$ cat config.mk
export PLATFORM = asap7
export DESIGN_NAME = time_set_ctrl
export DESIGN_NICKNAME = d
export VERILOG_FILES = /design/src/rtl/time_set_ctrl.sv
export SDC_FILE = /design/constraint.sdc
export NUM_CORES = 1
export LEC_CHECK = 0
export ABC_AREA = 1
export BUFFER_PORTS_ARGS = -buffer_cell BUFx2_ASAP7_75t_R
export CORE_ASPECT_RATIO = 2
export CORE_MARGIN = 1
export CORE_UTILIZATION = 58
export CORNER = TC
export DETAILED_ROUTE_END_ITERATION = 8
export MAX_ROUTING_LAYER = M5
export PLACE_DENSITY = 0.82
export SLEW_MARGIN = 20
export SYNTH_ARGS = -nofsm -noshare
export SYNTH_HDL_FRONTEND = slang
export SYNTH_SLANG_ARGS = --single-unit
$ cat constraint.sdc
# times in ps, capacitances in fF
create_clock -name clk -period 313 [get_ports clk]
set_input_delay 62.6 -clock clk [delete_from_list [all_inputs] [get_ports clk]]
set_output_delay 62.6 -clock clk [all_outputs]
set_load 1 [all_outputs]
$ cat src/rtl/time_set_ctrl.sv
// ---------------------------------------------------------------------------
// TimeSetCtrl: control block for the clock/calendar display datapath.
//
// Chooses between the time and date views of the display, blanks digits, and
// runs a three-button edit session. Entering an edit session snapshots the
// live time/date into shadow registers and halts the time counter. The user
// then steps through the fields and increments them with calendar-correct
// wrap. The session ends with a one-cycle load strobe carrying the edited
// values, or with an abort that leaves the counter untouched.
//
// Ports
//   clk        in   system clock, all logic on rising edge
//   rst_n      in   asynchronous active-low reset
//   btn_mode   in   debounced level: view toggle / edit abort
//   btn_sel    in   debounced level: enter edit / next field / commit
//   btn_inc    in   debounced level: increment selected field
//   cur_*      in   live sec/min/hour/day/month/year from the time counter
//   run_en     out  1 = time counter may advance (0 while editing)
//   set_valid  out  one-cycle load strobe for the set_* values
//   set_*      out  edited values (shadow registers)
//   show_date  out  0 = time layout, 1 = date layout
//   blank_mask out  1 = digit blanked, bit 7 = leftmost digit
// ---------------------------------------------------------------------------
module time_set_ctrl #(
   parameter int BLINK_DIV = 25000000,
   parameter int YEAR_MIN  = 2000,
   parameter int YEAR_MAX  = 2099
) (
   input  logic        clk,
   input  logic        rst_n,
   input  logic        btn_mode,
   input  logic        btn_sel,
   input  logic        btn_inc,
   input  logic [5:0]  cur_sec,
   input  logic [5:0]  cur_min,
   input  logic [4:0]  cur_hour,
   input  logic [4:0]  cur_day,
   input  logic [3:0]  cur_month,
   input  logic [11:0] cur_year,
   output logic        run_en,
   output logic        set_valid,
   output logic [5:0]  set_sec,
   output logic [5:0]  set_min,
   output logic [4:0]  set_hour,
   output logic [4:0]  set_day,
   output logic [3:0]  set_month,
   output logic [11:0] set_year,
   output logic        show_date,
   output logic [7:0]  blank_mask
);

   localparam int BLINK_W = (BLINK_DIV > 1) ? $clog2(BLINK_DIV) : 1;
   localparam logic [BLINK_W-1:0] BLINK_LAST = BLINK_W'(BLINK_DIV - 1);
   localparam logic [11:0] YR_MIN = 12'(YEAR_MIN);
   localparam logic [11:0] YR_MAX = 12'(YEAR_MAX);

   typedef enum logic [1:0] {
      RUN_TIME = 2'd0,
      RUN_DATE = 2'd1,
      EDIT     = 2'd2
   } state_e;

   typedef enum logic [2:0] {
      F_HOUR  = 3'd0,
      F_MIN   = 3'd1,
      F_SEC   = 3'd2,
      F_DAY   = 3'd3,
      F_MONTH = 3'd4,
      F_YEAR  = 3'd5
   } field_e;

   state_e state_q, state_d;
   field_e field_q, field_d;

   logic modePrev_q, selPrev_q, incPrev_q;
   logic modeRise, selRise, incRise;
   logic inEdit, loadShadows, doInc, doCommit, blinkRestart;

   logic        setValid_q, setValid_d;
   logic [5:0]  secShadow_q,   secShadow_d;
   logic [5:0]  minShadow_q,   minShadow_d;
   logic [4:0]  hourShadow_q,  hourShadow_d;
   logic [4:0]  dayShadow_q,   dayShadow_d;
   logic [3:0]  monthShadow_q, monthShadow_d;
   logic [11:0] yearShadow_q,  yearShadow_d;

   logic [BLINK_W-1:0] blinkCnt_q, blinkCnt_d;
   logic               blinkPhase_q, blinkPhase_d;

   logic [3:0]  monthNext;
   logic [11:0] yearNext;
   logic [4:0]  dimCur, dimMonthNext, dimYearNext;

   // Days in a month. Months outside 1..12 can only come from an out-of-range
   // snapshot; they get 31 so the day field never wraps early.
   function automatic logic [4:0] daysInMonth(input logic [3:0] month,
                                              input logic [11:0] year);
      logic [4:0] dim;
      case (month)
         4'd2:                    dim = (year[1:0] == 2'b00) ? 5'd29 : 5'd28;
         4'd4, 4'd6, 4'd9, 4'd11: dim = 5'd30;
         default:                 dim = 5'd31;
      endcase
      return dim;
   endfunction

   // Edge detection with a fixed priority mode > sel > inc. Only one rise is
   // acted on per cycle; the lower-priority ones are simply dropped.
   always_comb begin
      modeRise = btn_mode & ~modePrev_q;
      selRise  = btn_sel  & ~selPrev_q & ~modeRise;
      incRise  = btn_inc  & ~incPrev_q & ~modeRise & ~selRise;
   end

   // Event decode shared by the FSM, the shadow registers and the blink timer.
   always_comb begin
      inEdit       = (state_q == EDIT);
      loadShadows  = ~inEdit & selRise;
      doInc        = inEdit & incRise;
      doCommit     = inEdit & selRise & (field_q == F_YEAR);
      blinkRestart = loadShadows | (inEdit & (selRise | incRise));
   end

   // The prev registers reset to 1 so a button held through reset has to be
   // released and pressed again before it counts.
   always_ff @(posedge clk or negedge rst_n) begin
      if (!rst_n) begin
         modePrev_q <= 1'b1;
         selPrev_q  <= 1'b1;
         incPrev_q  <= 1'b1;
      end else begin
         modePrev_q <= btn_mode;
         selPrev_q  <= btn_sel;
         incPrev_q  <= btn_inc;
      end
   end

   // FSM state register: view/edit state plus the field being edited.
   always_ff @(posedge clk or negedge rst_n) begin
      if (!rst_n) begin
         state_q <= RUN_TIME;
         field_q <= F_HOUR;
      end else begin
         state_q <= state_d;
         field_q <= field_d;
      end
   end

   // FSM next-state logic. Abort and commit both return to the time view.
   always_comb begin
      state_d = state_q;
      field_d = field_q;
      case (state_q)
         RUN_TIME, RUN_DATE: begin
            if (modeRise) begin
               state_d = (state_q == RUN_TIME) ? RUN_DATE : RUN_TIME;
            end else if (selRise) begin
               state_d = EDIT;
               field_d = F_HOUR;
            end
         end
         EDIT: begin
            if (modeRise) begin
               state_d = RUN_TIME;
            end else if (selRise) begin
               if (field_q == F_YEAR) begin
                  state_d = RUN_TIME;
               end else begin
                  field_d = field_e'(field_q + 3'd1);
               end
            end
         end
         default: begin
            state_d = RUN_TIME;
            field_d = F_HOUR;
         end
      endcase
   end

   // Wrap targets for month and year plus the month lengths the day field
   // needs, both for its own wrap and for clamping after month/year edits.
   always_comb begin
      monthNext = ((monthShadow_q == 4'd0) || (monthShadow_q >= 4'd12)) ?
                  4'd1 : monthShadow_q + 4'd1;
      yearNext  = ((yearShadow_q < YR_MIN) || (yearShadow_q >= YR_MAX)) ?
                  YR_MIN : yearShadow_q + 12'd1;
      dimCur       = daysInMonth(monthShadow_q, yearShadow_q);
      dimMonthNext = daysInMonth(monthNext, yearShadow_q);
      dimYearNext  = daysInMonth(monthShadow_q, yearNext);
   end

   // Shadow register next values: snapshot on entering edit, otherwise
   // increment the selected field. Out-of-range values fall to the field
   // minimum through the >= / == 0 tests.
   always_comb begin
      secShadow_d   = secShadow_q;
      minShadow_d   = minShadow_q;
      hourShadow_d  = hourShadow_q;
      dayShadow_d   = dayShadow_q;
      monthShadow_d = monthShadow_q;
      yearShadow_d  = yearShadow_q;
      if (loadShadows) begin
         secShadow_d   = cur_sec;
         minShadow_d   = cur_min;
         hourShadow_d  = cur_hour;
         dayShadow_d   = cur_day;
         monthShadow_d = cur_month;
         yearShadow_d  = cur_year;
      end else if (doInc) begin
         case (field_q)
            F_HOUR:  hourShadow_d = (hourShadow_q >= 5'd23) ? 5'd0 : hourShadow_q + 5'd1;
            F_MIN:   minShadow_d  = (minShadow_q >= 6'd59) ? 6'd0 : minShadow_q + 6'd1;
            F_SEC:   secShadow_d  = (secShadow_q >= 6'd59) ? 6'd0 : secShadow_q + 6'd1;
            F_DAY:   dayShadow_d  = ((dayShadow_q == 5'd0) || (dayShadow_q >= dimCur)) ?
                                    5'd1 : dayShadow_q + 5'd1;
            F_MONTH: begin
               monthShadow_d = monthNext;
               dayShadow_d   = (dayShadow_q > dimMonthNext) ? dimMonthNext : dayShadow_q;
            end
            F_YEAR: begin
               yearShadow_d = yearNext;
               dayShadow_d  = (dayShadow_q > dimYearNext) ? dimYearNext : dayShadow_q;
            end
            default: begin
            end
         endcase
      end
   end

   // Blink timer: free-running half-period counter, restarted visible on
   // every edit interaction so the user sees the field right after a press.
   always_comb begin
      blinkCnt_d   = blinkCnt_q + 1'b1;
      blinkPhase_d = blinkPhase_q;
      if (blinkRestart) begin
         blinkCnt_d   = '0;
         blinkPhase_d = 1'b1;
      end else if (blinkCnt_q == BLINK_LAST) begin
         blinkCnt_d   = '0;
         blinkPhase_d = ~blinkPhase_q;
      end
   end

   always_comb begin
      setValid_d = doCommit;
   end

   // Datapath registers: shadows, commit strobe and blink timer. The strobe
   // is high for exactly the cycle after the commit press.
   always_ff @(posedge clk or negedge rst_n) begin
      if (!rst_n) begin
         secShadow_q   <= 6'd0;
         minShadow_q   <= 6'd0;
         hourShadow_q  <= 5'd0;
         dayShadow_q   <= 5'd1;
         monthShadow_q <= 4'd1;
         yearShadow_q  <= YR_MIN;
         setValid_q    <= 1'b0;
         blinkCnt_q    <= '0;
         blinkPhase_q  <= 1'b1;
      end else begin
         secShadow_q   <= secShadow_d;
         minShadow_q   <= minShadow_d;
         hourShadow_q  <= hourShadow_d;
         dayShadow_q   <= dayShadow_d;
         monthShadow_q <= monthShadow_d;
         yearShadow_q  <= yearShadow_d;
         setValid_q    <= setValid_d;
         blinkCnt_q    <= blinkCnt_d;
         blinkPhase_q  <= blinkPhase_d;
      end
   end

   // FSM output logic: layout select and digit blanking. Time layout leaves
   // digits 3-2 dark; the selected field's digits go dark in the off phase.
   always_comb begin
      logic [7:0] fieldMask;
      run_en    = ~inEdit;
      show_date = (state_q == RUN_DATE) ||
                  (inEdit && ((field_q == F_DAY) || (field_q == F_MONTH) ||
                              (field_q == F_YEAR)));
      case (field_q)
         F_HOUR, F_DAY:  fieldMask = 8'b1100_0000;
         F_MIN, F_MONTH: fieldMask = 8'b0011_0000;
         F_SEC:          fieldMask = 8'b0000_0011;
         F_YEAR:         fieldMask = 8'b0000_1111;
         default:        fieldMask = 8'b0000_0000;
      endcase
      blank_mask = show_date ? 8'b0000_0000 : 8'b0000_1100;
      if (inEdit && !blinkPhase_q) begin
         blank_mask = blank_mask | fieldMask;
      end
   end

   assign set_valid = setValid_q;
   assign set_sec   = secShadow_q;
   assign set_min   = minShadow_q;
   assign set_hour  = hourShadow_q;
   assign set_day   = dayShadow_q;
   assign set_month = monthShadow_q;
   assign set_year  = yearShadow_q;

endmodule
$ cat asap7_excerpts/config.mk
# Some lines of asap7/config.mk
# A value set with ?= is a default, which the design's own settings replace.
export DONT_USE_CELLS          = *x1p*_ASAP7* *xp*_ASAP7*
export DONT_USE_CELLS          += SDF* ICG*
export MIN_ROUTING_LAYER       ?= M2
export MIN_CLK_ROUTING_LAYER   ?= M4
export MAX_ROUTING_LAYER       ?= M7
$ cat asap7_excerpts/tech.lef
# Some lines of asap7/lef/asap7_tech_1x_201209.lef
LAYER M2
  TYPE ROUTING ;
  DIRECTION HORIZONTAL ;
  WIDTH 0.018 ;
  PITCH 0.045 0.036 ;
END M2
LAYER M3
  TYPE ROUTING ;
  DIRECTION VERTICAL ;
  PITCH 0.036 ;
  WIDTH 0.018 ;
END M3
LAYER M4
  TYPE ROUTING ;
  DIRECTION HORIZONTAL ;
  PITCH 0.048 ;
  WIDTH 0.024 ;
END M4
LAYER M5
  TYPE ROUTING ;
  DIRECTION VERTICAL ;
  PITCH 0.048 ;
  WIDTH 0.024 ;
END M5
LAYER M6
  TYPE ROUTING ;
  DIRECTION HORIZONTAL ;
  PITCH 0.064 ;
  WIDTH 0.032 ;
END M6
LAYER M7
  TYPE ROUTING ;
  DIRECTION VERTICAL ;
  PITCH 0.064 ;
  WIDTH 0.032 ;
  TYPE ROUTING ;
  DIRECTION VERTICAL ;
END M7
# Some lines of asap7/lef/asap7sc7p5t_28_R_1x_220121a.lef
SITE asap7sc7p5t
  CLASS CORE ;
  SIZE 0.054 BY 0.270 ;
END asap7sc7p5t
$ cat asap7_excerpts/setRC.tcl
# Some lines of asap7/setRC.tcl
# kohm/um and fF/um, for estimates until the routed wires are extracted.
set_layer_rc -layer M2 -resistance 4.62311E-02 -capacitance 1.84542E-01
set_layer_rc -layer M3 -resistance 3.63251E-02 -capacitance 1.53955E-01
set_layer_rc -layer M4 -resistance 2.03083E-02 -capacitance 1.89434E-01
set_layer_rc -layer M5 -resistance 1.93005E-02 -capacitance 1.71593E-01
set_layer_rc -layer M6 -resistance 1.18619E-02 -capacitance 1.76146E-01
set_layer_rc -layer M7 -resistance 1.25311E-02 -capacitance 1.47030E-01
set_wire_rc -signal -resistance 3.23151E-02 -capacitance 1.73323E-01
set_wire_rc -clock -resistance 5.13971E-02 -capacitance 1.44549E-01
$ cat asap7_excerpts/cells.lib
/* An excerpt, not the whole library; the values are those that the flow read. It holds, for a
   selection of cell families, the type with the most instances after synthesis (run 1). Some cells
   of the worst setup path after layout (run 1) are included. Delay tables are given for some arcs
   of that path, cut to the rows and columns near its slews and loads. Of an arc's conditions, only
   those that set its delay on the path are kept. Further tables are examples, with their first few
   index points only. All files have the units and conditions of the first. Other cells, attributes
   and tables are omitted. */
/* asap7/lib/NLDM/asap7sc7p5t_AO_RVT_TT_nldm_211120.lib.gz */
library (asap7sc7p5t_AO_RVT_TT_nldm_211120) {
  delay_model : table_lookup;
  capacitive_load_unit (1,ff);
  leakage_power_unit : "1pW";
  time_unit : "1ps";
  voltage_unit : "1V";
  nom_temperature : 25;
  nom_voltage : 0.7;
  operating_conditions (PVT_0P7V_25C) {
    process : 1;
    temperature : 25;
    voltage : 0.7;
  }
  lu_table_template (delay_template_7x7_x1) {
    variable_1 : input_net_transition;
    variable_2 : total_output_net_capacitance;
  }
  cell (AO21x1_ASAP7_75t_R) {
    area : 0.08748;
    leakage_power () {
      value : 121.333;
    }
    pin (Y) {
      direction : output;
      function : "(A1 * A2) + (B)";
      timing () {
        related_pin : "A2";
        timing_sense : positive_unate;
        timing_type : combinational;
        cell_rise (delay_template_7x7_x1) {
          index_1 ("10, 20");
          index_2 ("1.44, 2.88");
          values ( \
            "21.6238, 27.6304", \
            "24.5057, 30.5382" \
          );
        }
      }
    }
    pin (A1) {
      direction : input;
      capacitance : 0.556025;
    }
    pin (A2) {
      direction : input;
      capacitance : 0.57002;
    }
    pin (B) {
      direction : input;
      capacitance : 0.570737;
    }
  }
}
/* asap7/lib/NLDM/asap7sc7p5t_INVBUF_RVT_TT_nldm_220122.lib.gz */
library (asap7sc7p5t_INVBUF_RVT_TT_nldm_211120) {
  lu_table_template (delay_template_7x7_x1) {
    variable_1 : input_net_transition;
    variable_2 : total_output_net_capacitance;
  }
  cell (BUFx3_ASAP7_75t_R) {
    area : 0.08748;
    pin (Y) {
      direction : output;
      function : "A";
      timing () {
        related_pin : "A";
        timing_sense : positive_unate;
        timing_type : combinational;
        cell_fall (delay_template_7x7_x1) {
          index_1 ("10, 20, 40");
          index_2 ("1.44, 2.88, 5.76, 11.52");
          values ( \
            "18.3329, 20.5664, 24.3236, 30.9962", \
            "22.0225, 24.2364, 27.9728, 34.4761", \
            "28.2286, 30.5576, 34.4179, 41.1153" \
          );
        }
      }
    }
    pin (A) {
      direction : input;
      capacitance : 0.62959;
    }
  }
  cell (INVx1_ASAP7_75t_R) {
    area : 0.04374;
    leakage_power () {
      value : 51.1588;
    }
    pin (Y) {
      direction : output;
      function : "!A";
    }
    pin (A) {
      direction : input;
      capacitance : 0.619928;
    }
  }
}
/* asap7/lib/NLDM/asap7sc7p5t_OA_RVT_TT_nldm_211120.lib.gz */
library (asap7sc7p5t_OA_RVT_TT_nldm_211120) {
  lu_table_template (delay_template_7x7_x1) {
    variable_1 : input_net_transition;
    variable_2 : total_output_net_capacitance;
  }
  cell (OAI21x1_ASAP7_75t_R) {
    area : 0.11664;
    pin (Y) {
      direction : output;
      function : "(!A1 * !A2) + (!B)";
      timing () {
        related_pin : "B";
        timing_sense : negative_unate;
        timing_type : combinational;
        when : "(!A1 * A2)";
        cell_fall (delay_template_7x7_x1) {
          index_1 ("20, 40");
          index_2 ("1.44, 2.88");
          values ( \
            "15.0063, 19.373", \
            "19.4435, 25.0625" \
          );
        }
      }
    }
    pin (A1) {
      direction : input;
      capacitance : 1.1124;
    }
    pin (A2) {
      direction : input;
      capacitance : 0.952497;
    }
    pin (B) {
      direction : input;
      capacitance : 1.25069;
    }
  }
}
/* asap7/lib/NLDM/asap7sc7p5t_SEQ_RVT_TT_nldm_220123.lib */
library (asap7sc7p5t_SEQ_RVT_TT_nldm_220123) {
  lu_table_template (delay_template_7x7) {
    variable_1 : input_net_transition;
    variable_2 : total_output_net_capacitance;
  }
  power_lut_template (passive_power_template_7x1) {
    variable_1 : input_transition_time;
  }
  cell (DFFASRHQNx1_ASAP7_75t_R) {
    area : 0.37908;
    leakage_power () {
      value : 288.555;
    }
    pin (QN) {
      direction : output;
      function : "IQN";
      timing () {
        related_pin : "CLK";
        timing_sense : non_unate;
        timing_type : rising_edge;
        cell_fall (delay_template_7x7) {
          index_1 ("20, 40, 80");
          index_2 ("1.44, 2.88");
          values ( \
            "63.2169, 72.3062", \
            "68.8819, 77.9739", \
            "77.1001, 86.1947" \
          );
        }
      }
    }
    pin (CLK) {
      direction : input;
      capacitance : 0.462899;
      internal_power () {
        when : "(!D * !RESETN * !SETN * !QN)";
        rise_power (passive_power_template_7x1) {
          index_1 ("5, 10, 20");
          values ( \
            "0.267014, 0.264108, 0.259228" \
          );
        }
      }
    }
    pin (D) {
      direction : input;
      capacitance : 0.561679;
    }
    pin (RESETN) {
      direction : input;
      capacitance : 0.73979;
    }
    pin (SETN) {
      direction : input;
      capacitance : 1.07945;
    }
    ff (IQN,IQNN) {
      clear : "!SETN";
      clocked_on : "CLK";
      next_state : "!D";
      preset : "!RESETN";
    }
  }
}
/* asap7/lib/NLDM/asap7sc7p5t_SIMPLE_RVT_TT_nldm_211120.lib.gz */
library (asap7sc7p5t_SIMPLE_RVT_TT_nldm_211120) {
  lu_table_template (delay_template_7x7_x1) {
    variable_1 : input_net_transition;
    variable_2 : total_output_net_capacitance;
  }
  cell (NAND2x1_ASAP7_75t_R) {
    area : 0.08748;
    leakage_power () {
      value : 91.2355;
    }
    pin (Y) {
      direction : output;
      function : "(!A) + (!B)";
    }
    pin (A) {
      direction : input;
      capacitance : 0.990183;
    }
    pin (B) {
      direction : input;
      capacitance : 0.990331;
    }
  }
  cell (NOR2x1_ASAP7_75t_R) {
    area : 0.08748;
    leakage_power () {
      value : 82.0628;
    }
    pin (Y) {
      direction : output;
      function : "(!A * !B)";
    }
    pin (A) {
      direction : input;
      capacitance : 1.00136;
    }
    pin (B) {
      direction : input;
      capacitance : 1.01718;
    }
  }
  cell (NOR2x2_ASAP7_75t_R) {
    area : 0.1458;
    pin (Y) {
      direction : output;
      function : "(!A * !B)";
      timing () {
        related_pin : "A";
        timing_sense : negative_unate;
        timing_type : combinational;
        cell_rise (delay_template_7x7_x1) {
          index_1 ("10, 20");
          index_2 ("1.44, 2.88");
          values ( \
            "10.9319, 13.8412", \
            "13.3093, 16.5588" \
          );
        }
      }
    }
    pin (A) {
      direction : input;
      capacitance : 1.93079;
    }
    pin (B) {
      direction : input;
      capacitance : 2.05083;
    }
  }
}
Use of the excerpt's cells after synthesis (run 1).
Instances and area: DFFASRHQNx1 (number 73, area of all instances 27.673 um^2); INVx1 (number 72, area of all instances 3.149 um^2); NAND2x1 (number 71, area of all instances 6.211 um^2); NOR2x1 (number 64, area of all instances 5.599 um^2); AO21x1 (number 45, area of all instances 3.937 um^2); OAI21x1 (number 30, area of all instances 3.499 um^2); NOR2x2 (number 7, area of all instances 1.021 um^2); BUFx3 (number 3, area of all instances 0.262 um^2); types not in the excerpt (39) (number 226, area of all instances 25.807 um^2); total (number 591, area of all instances 77.157 um^2).

Slew, load and delay along the final worst setup path (run 1). Extracted parasitics: loads include the wires, and delays are computed at the effective capacitance, not at the whole load.

Path kind: register to output. Clock arrival at the launching flip-flop: 63.5 ps.

Arcs: DFFASRHQNx1 (pins CLK->QN, edges rise->fall, wire delay to the input 0.0 ps, input transition 25.2 ps, fanout 3, output load 2.65 fF, cell delay 72.2 ps, arrival at the output 135.8 ps); BUFx3 (pins A->Y, edges fall->fall, wire delay to the input 0.2 ps, input transition 36.9 ps, fanout 2, output load 3.45 fF, cell delay 30.3 ps, arrival at the output 166.3 ps); NOR2x2 (pins A->Y, edges fall->rise, wire delay to the input 0.2 ps, input transition 13.5 ps, fanout 2, output load 1.58 fF, cell delay 12.0 ps, arrival at the output 178.6 ps); AO21x1 (pins A2->Y, edges rise->rise, wire delay to the input 0.1 ps, input transition 14.2 ps, fanout 2, output load 1.87 fF, cell delay 24.6 ps, arrival at the output 203.2 ps); AO21x1 (pins A1->Y, edges rise->rise, wire delay to the input 0.2 ps, input transition 21.0 ps, fanout 2, output load 2.28 fF, cell delay 26.8 ps, arrival at the output 230.3 ps); OAI21x1 (pins B->Y, edges rise->fall, wire delay to the input 0.4 ps, input transition 25.5 ps, fanout 2, output load 1.49 fF, cell delay 16.3 ps, arrival at the output 247.0 ps); BUFx3 (pins A->Y, edges fall->fall, wire delay to the input 0.2 ps, input transition 18.1 ps, fanout 1, output load 1.17 fF, cell delay 20.9 ps, arrival at the output 268.1 ps).

Arrival: 268.2 ps. Required time: 250.4 ps. Path slack: -17.8 ps.

==> impl.org, run 1 <==
** Synthesis
- Synth warn :: 1
- Number of standard cells after synthesis :: 591
- Synthesis inferred between 70 and 80 register bits.
- Sequential area share after synthesis :: between 30% and 40%
- Summing every instance area after synthesis gives 77.2 sq um.
- Library cells used by synthesis :: 47
- Average footprint of a synthesized cell :: 0.131 sq um

** Clock tree
- Clock-pin slew was measured on the worst setup and hold paths at approximately 26 ps.
- Insertion delay to the later sink of the worst-skew pair :: 65 ps
- In this run, CTS created clock tree buffers numbering 9.
- Master cell of the clock root buffer :: BUFx4
- Depth of the CTS H-tree :: 3
- Clock tree from TritonCTS :: built
- For this design, the sink count on the clock tree is 73.
- CTS max path bufs :: 2

** Floorplanning
- Measured along the x axis, the die boundary spans 10.2 um.
- Area of the core region :: 131 sq um
- The initial utilization of the core area, before any placement, comes to 58.8%.
- The floorplan step set the die height to 18.3 um.
- In this run the core area contains 60 standard-cell rows.
- In this run the count of I/O pins placed on the die edge is 92.
- The floorplan step defined a die boundary enclosing 186 sq um.

** Power and ir drop
- Net switching power :: 0.000640 W
- Static Leak :: between 70 and 80 nW
- Worst ir drop on vdd :: 0.00476 V
- Net switching is between 40% and 50% of the power.
- Per report_power, the clock group accounts for 13.8% of the total.
- Internal power :: 0.000815 W
- Power per cell area :: 15100 nW/um^2
- Per report_power, the combinational group accounts for between 50 and 60% of the total.
- Of the total power, registers draw 29.1%.

** STA
- Worst relative slew slack :: 71.7%
- Between clock sinks in the finished design, the worst skew comes to 5.64 ps.
- Least-Margin Pin Slew :: 90.5 ps
- Slew Viols, Final :: 0
- Setup slack on the critical path of the routed design comes to -17.8 ps.
- Of the available clock period, the critical path in the final layout requires 106%.
- Setup violations remaining at the end of the flow were counted as 9.
- Final Hold Fails :: 0
- Final sum of negative setup slack :: -96.1 ps
- Highest clock rate :: roughly 3.0 GHz
- Counting I/O delays and the setup requirement, the final critical path takes 331 ps.
- RSZ-0062 raised after global routing :: yes

** Finish
- Final-stage net count :: 843
- Number of fill cells in the layout :: 711
- Area growth, synth to finish :: 24.6%
- Measured on the finished design, the core utilization comes to 73.3%.
- Antenna cell count :: 0
- Commonest cells after routing, fill and taps aside :: BUFx2, DFFASRHQNx1, TIEHIx1
- Most common cell after layout, fill and taps aside :: BUFx2
- The finished layout holds just over 900 standard cells, fillers aside.
- Area taken by multi-input logic gates :: 42.4 sq um
- Finished Cell Area :: about 96 sq um
- Proportion of layout cells with a drive suffix above 1 :: 34.9%
- The sequential cells in the finished layout cover a total of approximately 28 sq um.

** Hold path
- Hold Path Class :: input port to async pin

** Routing
- Dividing the detail-routed via count by the number of cells gives 6.30.
- Violation count after the first detailed-routing iteration :: 126
- For this block, wires on M2 add up to 549 um.
- In this run the remaining antenna-violating nets after routing total 0.
- Residual DRC :: 0
- The first TritonRoute pass finished after 3 iterations.
- Wire segments on M4 add up to 147 um in the final route.
- Wire length per cell after detailed routing :: roughly 1.7 um
- The routed design has 1.53 mm of wire.
- Count of vias placed by the detailed router :: 5829
- Routed length on M3 :: slightly below 800 um
- Highest routed metal layer :: M5

** Setup path
- Crit Path Category :: register to primary output
- Reg-to-Reg Start :: set_month[1]$_DFFE_PN0P_
- In this run the worst path has a maximum fanout of 3.
- Data arrives at the worst endpoint at around 270 ps.
- Element type at the critical path start :: register
- R2R Path End :: set_day[3]$_DFFE_PN0P_
- Reg2reg setup slack :: between 5 and 6 ps
- Kind of end point of the critical path :: primary output
- Required time reported for the critical path endpoint :: between 200 and 300 ps
- Logic depth of the worst register-to-register path :: 12

** Placed design
- DP Area :: 91.2 sq um
- Worst slack, placed :: -6.29 ps
- Including well taps, the total number of placed cells is 886.
- Final HPWL DP :: 1.20 mm
- At the end of routability-driven placement, the weighted congestion stood at 0.618.
- Count of input and output buffers :: 91

** Global route
- Global routing used 13.1% of the available tracks across all layers.
- Largest net degree at the start of global routing :: 32
- Global-route wire length before repair :: 2.46 mm
- Vias in the first global route :: between 5000 and 6000
- Total global routing overflow :: 0

** Run status
- The flow ran to the end, but the final reports show violations.
- Failing checks :: negative setup slack

** Job
- Max-capacitance violation count :: 0
[layout make-up]
cell class / instances / share of cell area, %
Sequential cell: 73 / 28.8
Clock buffer: 11 / 1.38
Timing Repair inverter: 2 / 0.121
Tie cell: 73 / 3.32
Multi-Input combinational cell: 398 / 44.1
Tap cell: 120 / 3.64
Clock inverter: 5 / 0.971
Inverter: 95 / 4.97
Timing Repair Buffer: 148 / 12.7
[power by group through the flow]
stage	Combinational, W	Sequential (W)	Clock (W)
floorplan	0.000656	0.000412	0
global route	0.000872	0.000428	0.000210
detailed placement	0.000806	0.000429	0
global placement	0.000798	0.000428	0
finish	0.000832	0.000423	0.000201
CTS	0.000820	0.000423	0.000202
[through the flow]
stage	total power (W)	hold WS, ps
floorplan	0.00107	35.9
global placement	0.00123	63.9
detailed placement	0.00124	64.0
CTS	0.00144	4.09
global route	0.00151	2.60
finish	0.00146	4.31
[state kept, by name, summed over array words and instances, names as in the netlist, 3 cells and up]
signal	cells
field_q	3
set_sec	6
blinkCnt_q	25
set_day	5
set_year	12
set_hour	5
set_min	6
set_month	4
[cells in the mapped netlist, drive strengths merged]
cell type | instances | area share, %
AND2 | 22 | 2.6
AND3 | 38 | 5.0
AND4 | 4 | 0.53
AND5 | 1 | 0.15
AO21 | 46 | 5.2
AO22 | 12 | 2.2
AO221 | 6 | 1.2
AO31 | 1 | 0.30
AO32 | 1 | 0.15
AOI21 | 21 | 3.2
AOI211 | 1 | 0.23
AOI22 | 7 | 1.3
BUF | 24 | 3.3
DFFASRHQN | 73 | 36
INV | 95 | 6.2
NAND2 | 84 | 11
NAND3 | 11 | 2.5
NOR2 | 71 | 8.6
NOR3 | 5 | 1.0
OA21 | 9 | 1.2
OA211 | 2 | 0.30
OAI21 | 30 | 4.5
OAI22 | 1 | 0.19
OR2 | 2 | 0.23
OR3 | 8 | 0.91
OR4 | 5 | 0.66
OR5 | 1 | 0.15
TIEHI | 1 | 0.057
XNOR2 | 2 | 0.42
XOR2 | 7 | 1.5
[how the worst max path moves through the flow]
stage | start | endpoint | depth (start not counted)
floorplan | state_q[0]$_DFFE_PN0P_ | blinkCnt_q[23]$_DFF_PN0_ | 8
global placement | btn_mode | set_min[1]$_DFFE_PN0P_ | 10
detailed placement | btn_mode | set_hour[1]$_DFFE_PN0P_ | 10
CTS | field_q[1]$_DFFE_PN0P_ | blank_mask[3] | 6
global route | field_q[1]$_DFFE_PN0P_ | blank_mask[2] | 6
finish | field_q[1]$_DFFE_PN0P_ | blank_mask[3] | 6
[repair_timing]
| item | in CTS | in global routing |
|---|---|---|
| pin swaps | 4 | 8 |
| hold endpoints to repair | 3 | 0 |
| gates resized for setup | 12 | 8 |
| endpoints found under the setup margin | 12 | 31 |
| hold buffers | 3 | 0 |
| gates cloned | 0 | 2 |
| setup buffers | 8 | 10 |
[routing by layer]
metal	up-vias	global-route usage, %
M6	0	-
M2	3155	22.9
M1	2261	-
M4	49	2.74
M3	364	21.1
M7	-	-
M5	0	2.32
[cell families (layout without fill, tap and decap cells)]
group                  count (synthesis)  after routing  share of synthesized area, %
other                                  1             73                        0.0567
flip-flops                            73             73                          35.9
buffers and inverters                119            261                          9.45
AO/OA/AOI/OAI                        137            137                          20.0
AND/OR/NAND/NOR                      252            252                          32.8
XOR/XNOR                               9              9                          1.87
[critical path, stage by stage, from the launching register on]
cell and delay (ps):
DFFASRHQNx1 72, BUFx3 30, NOR2x2 12, AO21x1 25, AO21x1 27, OAI21x1 16, BUFx3 21
(Power assumes the default switching activity.)
==> run 2, diff against run 1 <==
--- a/config.mk
+++ b/config.mk
@@ -9,11 +9,11 @@
 export BUFFER_PORTS_ARGS = -buffer_cell BUFx2_ASAP7_75t_R
 export CORE_ASPECT_RATIO = 2
 export CORE_MARGIN = 1
-export CORE_UTILIZATION = 58
+export CORE_UTILIZATION = 55
 export CORNER = TC
 export DETAILED_ROUTE_END_ITERATION = 8
 export MAX_ROUTING_LAYER = M5
-export PLACE_DENSITY = 0.82
+export PLACE_DENSITY = 0.79
 export SLEW_MARGIN = 20
 export SYNTH_ARGS = -nofsm -noshare
 export SYNTH_HDL_FRONTEND = slang
==> impl.org, run 2 (same netlist as run 1, synthesis figures left out) <==
** Run status
- Result of the run: complete, but fails checks (unchanged).
- Failing checks :: negative setup slack (unchanged)

** Finish
- Commonest cells after routing, fill and taps aside: BUFx2, DFFASRHQNx1, TIEHIx1 (unchanged).
- Register with the highest flop count :: blinkCnt_q (unchanged)
- Antenna cell count :: 0 (unchanged)
- Proportion of layout cells with a drive suffix above 1 :: 35.7% (was 34.9%)
- Final-stage net count :: 852 (was 843)
- Most common cell after layout, fill and taps aside :: BUFx2 (unchanged)
- Finished Cell Area :: 97.1 sq um (was 96.1 sq um)
- Number of flip-flops under the largest register name :: 25 (unchanged)
- Area growth, synth to finish :: 25.9% (was 24.6%)

** Global route
- The largest net degree at the start of global routing was 35 (was 32).
- Vias in the first global route :: 5900 (was 5433)
- The leftover overflow at the end of global routing is 0 (unchanged).
- The global-route usage over all layers came to 14.2% (was 13.1%).
- Global-route wire length before repair :: 2.72 mm (was 2.46 mm)

** Hold path
- Hold Path Class :: input port to register (was input port to async pin)
- Hold path cells :: 2

** STA
- The setup-violating endpoint count in the final report is 9 (unchanged).
- Slew Viols, Final :: 0 (unchanged)
- Final WS setup :: -23.4 ps (was -17.8 ps)
- Final sum of negative setup slack :: -172 ps (was -96.1 ps)
- Clk_skew :: 5.00 ps (was 5.64 ps)
- The minimum period implied by the final worst setup slack was 336 ps (was 331 ps).
- The worst slew margin relative to its limit is 44.4% (was 71.7%).
- The final critical-path share of the clock period was 107% (was 106%).
- Final Hold Fails :: 0 (unchanged)
- Least-Margin Pin Slew :: 178 ps (was 90.5 ps)
- The maximum achievable frequency was 2.97 GHz (was 3.02 GHz).
- RSZ-0062 raised after global routing :: yes (unchanged)

** Placed design
- The cell area reported after detailed placement came to 91.8 sq um (was 91.2 sq um).
- The final HPWL from detailed placement is 1.36 mm (was 1.20 mm).
- The number of port buffers came to 91 (unchanged).
- The routability-driven placement congestion ratio came to 0.607 (was 0.618).

** Routing
- Wire length per cell after detailed routing :: 1.83 um (was 1.66 um)
- Count of vias placed by the detailed router :: 5915 (was 5829)
- The via-per-instance ratio was 6.32 (was 6.30).
- The number of DRC markers in iteration 0 came to 105 (was 126).
- The first-pass iteration count of the detailed router was 4 (was 3).
- The number of DRC violations after detailed routing was 0 (unchanged).
- Detail Route Antenna Nets :: 0 (unchanged)
- Drt total wl :: 1.71 mm (was 1.53 mm)

** Power and ir drop
- The peak supply drop was 0.00603 V (was 0.00476 V).
- The overall power consumption is 0.00148 W (was 0.00146 W).
- The static leakage power came to 73.7 nW (was 72.1 nW).
- The ratio of total power to cell area came to 15300 nW/um^2 (was 15100 nW/um^2).

** Floorplanning
- Die area :: 195 sq um (was 186 sq um)
- I/O pin count :: 92 (unchanged)
- Row count :: 61 (was 60)
- The height of the die was 18.8 um (was 18.3 um).
- The area of the core was 137 sq um (was 131 sq um).
- The die width came to 10.4 um (was 10.2 um).
- The initial core utilization came to 56.3% (was 58.8%).

** Clock tree
- Number of buffers inserted during clock tree synthesis :: 9 (unchanged)
- The clock transition at the register clock pins on the worst setup and hold paths after CTS is 27 ps (was 26 ps).
- CTS max path bufs :: 2 (unchanged)
- The clock latency on the worst-skew pair came to 65 ps (about the same).
- The clock root buffer is BUFx4 (unchanged).
- Clock tree from TritonCTS :: built (unchanged)
- The maximum level of the CTS H-tree came to 3 (unchanged).
- Number of sinks handled by clock tree synthesis :: 73 (unchanged)

** Setup path
- The worst path buffer plus inverter count came to 3 (was 2).
- The cell at the slowest stage of the critical path is DFFASRHQNx1 (unchanged).
- Kind of cell adding the most delay to the critical path :: flip-flops (unchanged)
- The peak per-stage delay on the critical path came to 73 ps (was 72 ps).
- Element type at the critical path start :: register (unchanged)
- Most common cell type on the critical path :: BUFx3
- WP depth :: 5 (was 6)
- Logic depth of the worst register-to-register path :: 11 (was 12)
- Highest net fanout along the worst path :: 4 (was 3)
- The data required time at the worst endpoint was 250 ps (about the same).
- The critical path capture point type was a primary output (unchanged).
- Arrival time worst endpoint :: 274 ps (was 268 ps)
- Cells along the critical path: BUFx3, BUFx3, XNOR2x2, AND3x4, BUFx6f (was BUFx3, NOR2x2, AO21x1, AO21x1, OAI21x1, BUFx3).
- Crit Path Category :: register to primary output (unchanged)

** Job
- The reported max-cap violation count was 0 (unchanged).
run 2: cell types whose count changed in the layout (fill, tap and decap cells not counted), sizes merged:
cell,change
BUF,+10
CKINVDC,-1
run 2: through the flow:
stage | cells | hold slack [ps] | utilization [%] | setup slack (ps)
floorplan | 663 | 35.9 | - | 11.5
global placement | 893 | 63.4 | 67.0 | 5.85
global route | 936 | 10.2 | 70.9 | -33.7
CTS | 922 | 13.5 | 69.6 | -21.2
detailed placement | 893 | 66.7 | 67.0 | -2.84
finish | 936 | 14.4 | 70.9 | -23.4
run 2: per-layer routing:
| metal | vias up | wire (um) | track usage (%) |
|---|---|---|---|
| M7 | - | 0 | - |
| M6 | 0 | 0 | - |
| M5 | 0 | 77 | 3.43 |
| M4 | 81 | 107 | 1.75 |
| M3 | 316 | 1030 | 27.4 |
| M2 | 3240 | 498 | 19.1 |
| M1 | 2278 | - | - |
run 2: worst paths after layout:
path	from	end	slack, ps
max in group asynchronous	rst_n	field_q[2]$_DFFE_PN0P_	186
worst min-delay path	btn_sel	selPrev_q$_DFF_PN1_	14
worst max register to register	field_q[0]$_DFFE_PN0P_	set_day[1]$_DFFE_PN0P_	4
min in group asynchronous	rst_n	blinkCnt_q[15]$_DFF_PN0_	26
worst max-delay path	field_q[0]$_DFFE_PN0P_	blank_mask[6]	-23
worst min register to register	blinkCnt_q[21]$_DFF_PN0_	blinkCnt_q[21]$_DFF_PN0_	66
run 2: final cells by class:
type / count / area (sq um)
Timing Repair Buffer: 159 / 13.2
Clock buffer: 10 / 1.12
Tie cell: 73 / 3.19
Sequential cell: 73 / 27.7
Fill cell: 752 / 39.9
Tap cell: 122 / 3.56
Multi-Input combinational cell: 398 / 42.7
Inverter: 95 / 4.81
Clock inverter: 6 / 0.802
run 2: worst register-to-register path: stages, from the launching register on:
cell and delay, ps:
DFFASRHQNx1 75, BUFx3 33, NOR2x2 13, AO21x1 23
BUFx3 19, BUFx3 18, NAND3x2 13, INVx2 12
OAI21x1 13, OAI21x1 34, NAND2x1 22, NAND2x2 15
run 2: what timing repair did:
item                                   in CTS  in global routing
pin swaps                                   2                 22
gates cloned                                0                  0
resized for setup                          13                  9
endpoints found under the hold margin       3                  0
setup buffers                              10                 14
hold buffers                                3                  0
setup endpoints to repair                  13                 20
run 2: power breakdown:
group | internal [W] | switching, W | leakage (nW)
Sequential | 0.000337 | 0.0000794 | 11.9
Combinational | 0.000412 | 0.000464 | 59.7
Clock | 0.0000766 | 0.000114 | 2.11
Total | 0.000825 | 0.000658 | 73.7
==> run 3, diff against run 2 <==
--- a/config.mk
+++ b/config.mk
@@ -7,13 +7,15 @@
 export LEC_CHECK = 0
 export ABC_AREA = 1
 export BUFFER_PORTS_ARGS = -buffer_cell BUFx2_ASAP7_75t_R
+export CELL_PAD_IN_SITES_DETAIL_PLACEMENT = 0
+export CELL_PAD_IN_SITES_GLOBAL_PLACEMENT = 1
 export CORE_ASPECT_RATIO = 2
 export CORE_MARGIN = 1
-export CORE_UTILIZATION = 55
+export CORE_UTILIZATION = 46
 export CORNER = TC
 export DETAILED_ROUTE_END_ITERATION = 8
 export MAX_ROUTING_LAYER = M5
-export PLACE_DENSITY = 0.79
+export PLACE_DENSITY_LB_ADDON = 0.1
 export SLEW_MARGIN = 20
 export SYNTH_ARGS = -nofsm -noshare
 export SYNTH_HDL_FRONTEND = slang
==> impl.org, run 3 (same netlist as run 1, synthesis figures left out) <==
** Power and ir drop
- The peak supply drop is 0.00350 V (was 0.00603 V).
- The ratio of total power to cell area is 15100 nW/um^2 (was 15300 nW/um^2).
- Static Leak :: 70.4 nW (was 73.7 nW)

** STA
- Worst hold slack across all endpoints :: 2.17 ps (was 14.4 ps)
- The maximum achievable frequency is 2.95 GHz (was 2.97 GHz).
- The post-layout worst setup margin was -26.2 ps (was -23.4 ps).
- The count of final max-slew check failures was 0 (unchanged).
- The minimum period implied by the final worst setup slack was 339 ps (was 336 ps).
- RSZ-0062 raised after global routing :: yes (unchanged)
- Final Hold Fails :: 0 (unchanged)
- The final critical-path share of the clock period was 108% (was 107%).
- The clock tree skew after final layout was 5.59 ps (was 5.00 ps).
- The actual transition at the worst max-transition pin came to 94.4 ps (was 178 ps).
- The worst slew margin relative to its limit is 70.5% (was 44.4%).
- Final sum of negative setup slack :: -148 ps (was -172 ps)
- Endpoints failing setup :: 9 (unchanged)

** Clock tree
- The maximum level of the CTS H-tree came to 3 (unchanged).
- The clock root buffer is BUFx4 (unchanged).
- Insertion delay to the later sink of the worst-skew pair :: 65 ps (about the same)
- The clock transition at the register clock pins on the worst setup and hold paths after CTS came to 28 ps (was 27 ps).
- The total clock sinks was 73 (unchanged).
- Clock tree from TritonCTS :: built (unchanged)
- The maximum clock path buffer count came to 2 (unchanged).
- Number of buffers inserted during clock tree synthesis :: 9 (unchanged)

** Finish
- The area occupied by registers was 27.7 sq um (unchanged).
- The area occupied by multi-input gates is 42.2 sq um (was 42.7 sq um).
- The number of antenna cells inserted is 0 (unchanged).
- Non-filler instance count after layout :: 933 (was 936)
- Area growth, synth to finish :: 23.5% (was 25.9%)
- The net count reported at finish came to 837 (was 852).
- The fraction of layout cells with a size suffix above 1 is 33.9% (was 35.7%).
- Most common cell after layout, fill and taps aside :: BUFx2 (unchanged)
- The count of filler cells inserted in the layout came to 965 (was 752).
- The register ranked first by flip-flop count is blinkCnt_q (unchanged).
- Commonest cells after routing, fill and taps aside: BUFx2, DFFASRHQNx1, TIEHIx1 (unchanged).
- The number of flip-flops in the largest register came to 25 (unchanged).

** Global route
- Largest net degree at the start of global routing :: 27 (was 35)
- The number of global-route vias before repair came to 5733 (was 5900).
- The global-route wire length before repair came to 2.73 mm (was 2.72 mm).
- The global-route usage over all layers is 12.3% (was 14.2%).
- The leftover overflow at the end of global routing is 0 (unchanged).

** Floorplanning
- The number of rows created at floorplan came to 67 (was 61).
- The number of top-level design ports is 92 (unchanged).
- Area of the core region :: 165 sq um (was 137 sq um)
- The die width was 11.2 um (was 10.4 um).
- The area enclosed by the die boundary came to 227 sq um (was 195 sq um).
- Starting utilization of the core area :: 46.7% (was 56.3%)
- The height of the die was 20.3 um (was 18.8 um).

** Routing
- Post-detailed-route via-to-cell ratio :: 6.12 (was 6.32)
- The number of DRC markers in iteration 0 came to 76 (was 105).
- Residual DRC :: 0 (unchanged)
- The remaining number of nets flagged by the antenna check after routing came to 0 (unchanged).
- Count of vias placed by the detailed router :: 5709 (was 5915)
- Wire length per cell after detailed routing :: 1.84 um (was 1.83 um)
- Drt pass-1 iters :: 3 (was 4)
- The post-detailed-routing wire length came to 1.72 mm (was 1.71 mm).

** Setup path
- The critical path class was register to primary output (unchanged).
- The maximum fanout count along the critical path is 5 (was 4).
- The arrival time of data at the critical path endpoint was 277 ps (was 274 ps).
- The endpoint of the worst register-to-register path is set_day[4]$_DFFE_PN0P_ (was set_day[1]$_DFFE_PN0P_).
- The data required time at the worst endpoint was 250 ps (about the same).
- The kind of launch point of the worst setup path is a register (unchanged).
- Reg2reg setup slack :: 10 ps (was 4 ps)
- Logic depth of the worst register-to-register path :: 10 (was 11)
- The critical path capture point type is a primary output (unchanged).
- The startpoint of the lowest-slack register-to-register path is set_month[3]$_DFFE_PN0P_ (was field_q[0]$_DFFE_PN0P_).

** Hold path
- Hold Path Class :: input port to async pin (was input port to register)

** Placed design
- Count of input and output buffers :: 91 (unchanged)
- The final HPWL from detailed placement is 1.41 mm (was 1.36 mm).
- The worst slack at placement came to 1.12 ps (was -2.84 ps).
- DP Cell Count :: 900 (was 893)
- The routability-driven placement congestion ratio came to 0.597 (was 0.607).

** Run status
- Result of the run: complete, but fails checks (unchanged).
- Failing checks :: negative setup slack (unchanged)

** Job
- Max-capacitance violation count :: 0 (unchanged)
[run 3: cell types whose count changed in the layout (fill, tap and decap cells not counted), moves of 2 or more]
cell / before / now
INVx2: 17 / 14
BUFx6f: 11 / 8
INVx3: 5 / 8
INVx5: 3 / 1
NAND3x1: 8 / 10
INVx1: 69 / 72
AND3x4: 6 / 4
BUFx3: 58 / 44
NAND3x2: 3 / 1
AND3x2: 5 / 8
[run 3: area by class of cell]
class,instances,area share [%]
Multi-Input combinational cell,398,44.3
Sequential cell,73,29.0
Timing Repair Buffer,144,12.6
Inverter,95,5.00
Tap cell,134,4.10
Tie cell,73,3.35
Clock buffer,10,1.04
Clock inverter,6,0.551
[run 3: stage by stage]
stage / power [W] / instance area (sq um) / util (%)
4_1_cts: 0.00143 / 94.3 / 57.1
3_3_place_gp: 0.00124 / 91.9 / 55.7
3_5_place_dp: 0.00125 / 91.9 / 55.7
5_1_grt: 0.00150 / 95.3 / 57.7
2_1_floorplan: 0.00107 / 80.3 / -
6_report: 0.00144 / 95.3 / 57.7
[run 3: critical path: stages, from the launching register on]
cell and delay, ps:
DFFASRHQNx1 80, INVx1 25, NOR2x1 17, AO21x1 27, AO21x1 29, OAI21x1 14
BUFx3 22
[run 3: repair_timing]
item                       4_1_cts  5_1_grt
setup buffers                    6        8
hold buffers                     3        0
setup endpoints to repair        9       21
pin swaps                        1        8
gates resized for setup          9        3
hold endpoints to repair         3        0
[run 3: worst max path at each step]
stage,endpoint,cells past startpoint,start,slack (ps)
after floorplan,blinkCnt_q[23]$_DFF_PN0_,8,state_q[0]$_DFFE_PN0P_,11
after global placement,set_hour[2]$_DFFE_PN0P_,10,btn_mode,7
after detailed placement,set_day[3]$_DFFE_PN0P_,12,set_month[1]$_DFFE_PN0P_,1
after CTS,blank_mask[2],6,field_q[1]$_DFFE_PN0P_,-26
after global routing,blank_mask[2],6,field_q[1]$_DFFE_PN0P_,-38
final,blank_mask[2],6,field_q[1]$_DFFE_PN0P_,-26
[run 3: where the power goes]
group / leakage (nW) / total, W / internal (W) / switching [W]
sequential: 11.9 / 0.000421 / 0.000337 / 0.0000842
clock: 1.76 / 0.000173 / 0.0000647 / 0.000108
combinational: 56.7 / 0.000844 / 0.000395 / 0.000449
total: 70.4 / 0.00144 / 0.000797 / 0.000641
[run 3: routing by layer]
metal	vias to the layer above	global-route usage, %	wire length, um
M7	-	-	0
M6	0	-	0
M5	0	3.04	74
M4	73	1.47	73
M3	254	23.5	1030
M2	3132	16.8	538
M1	2250	-	-
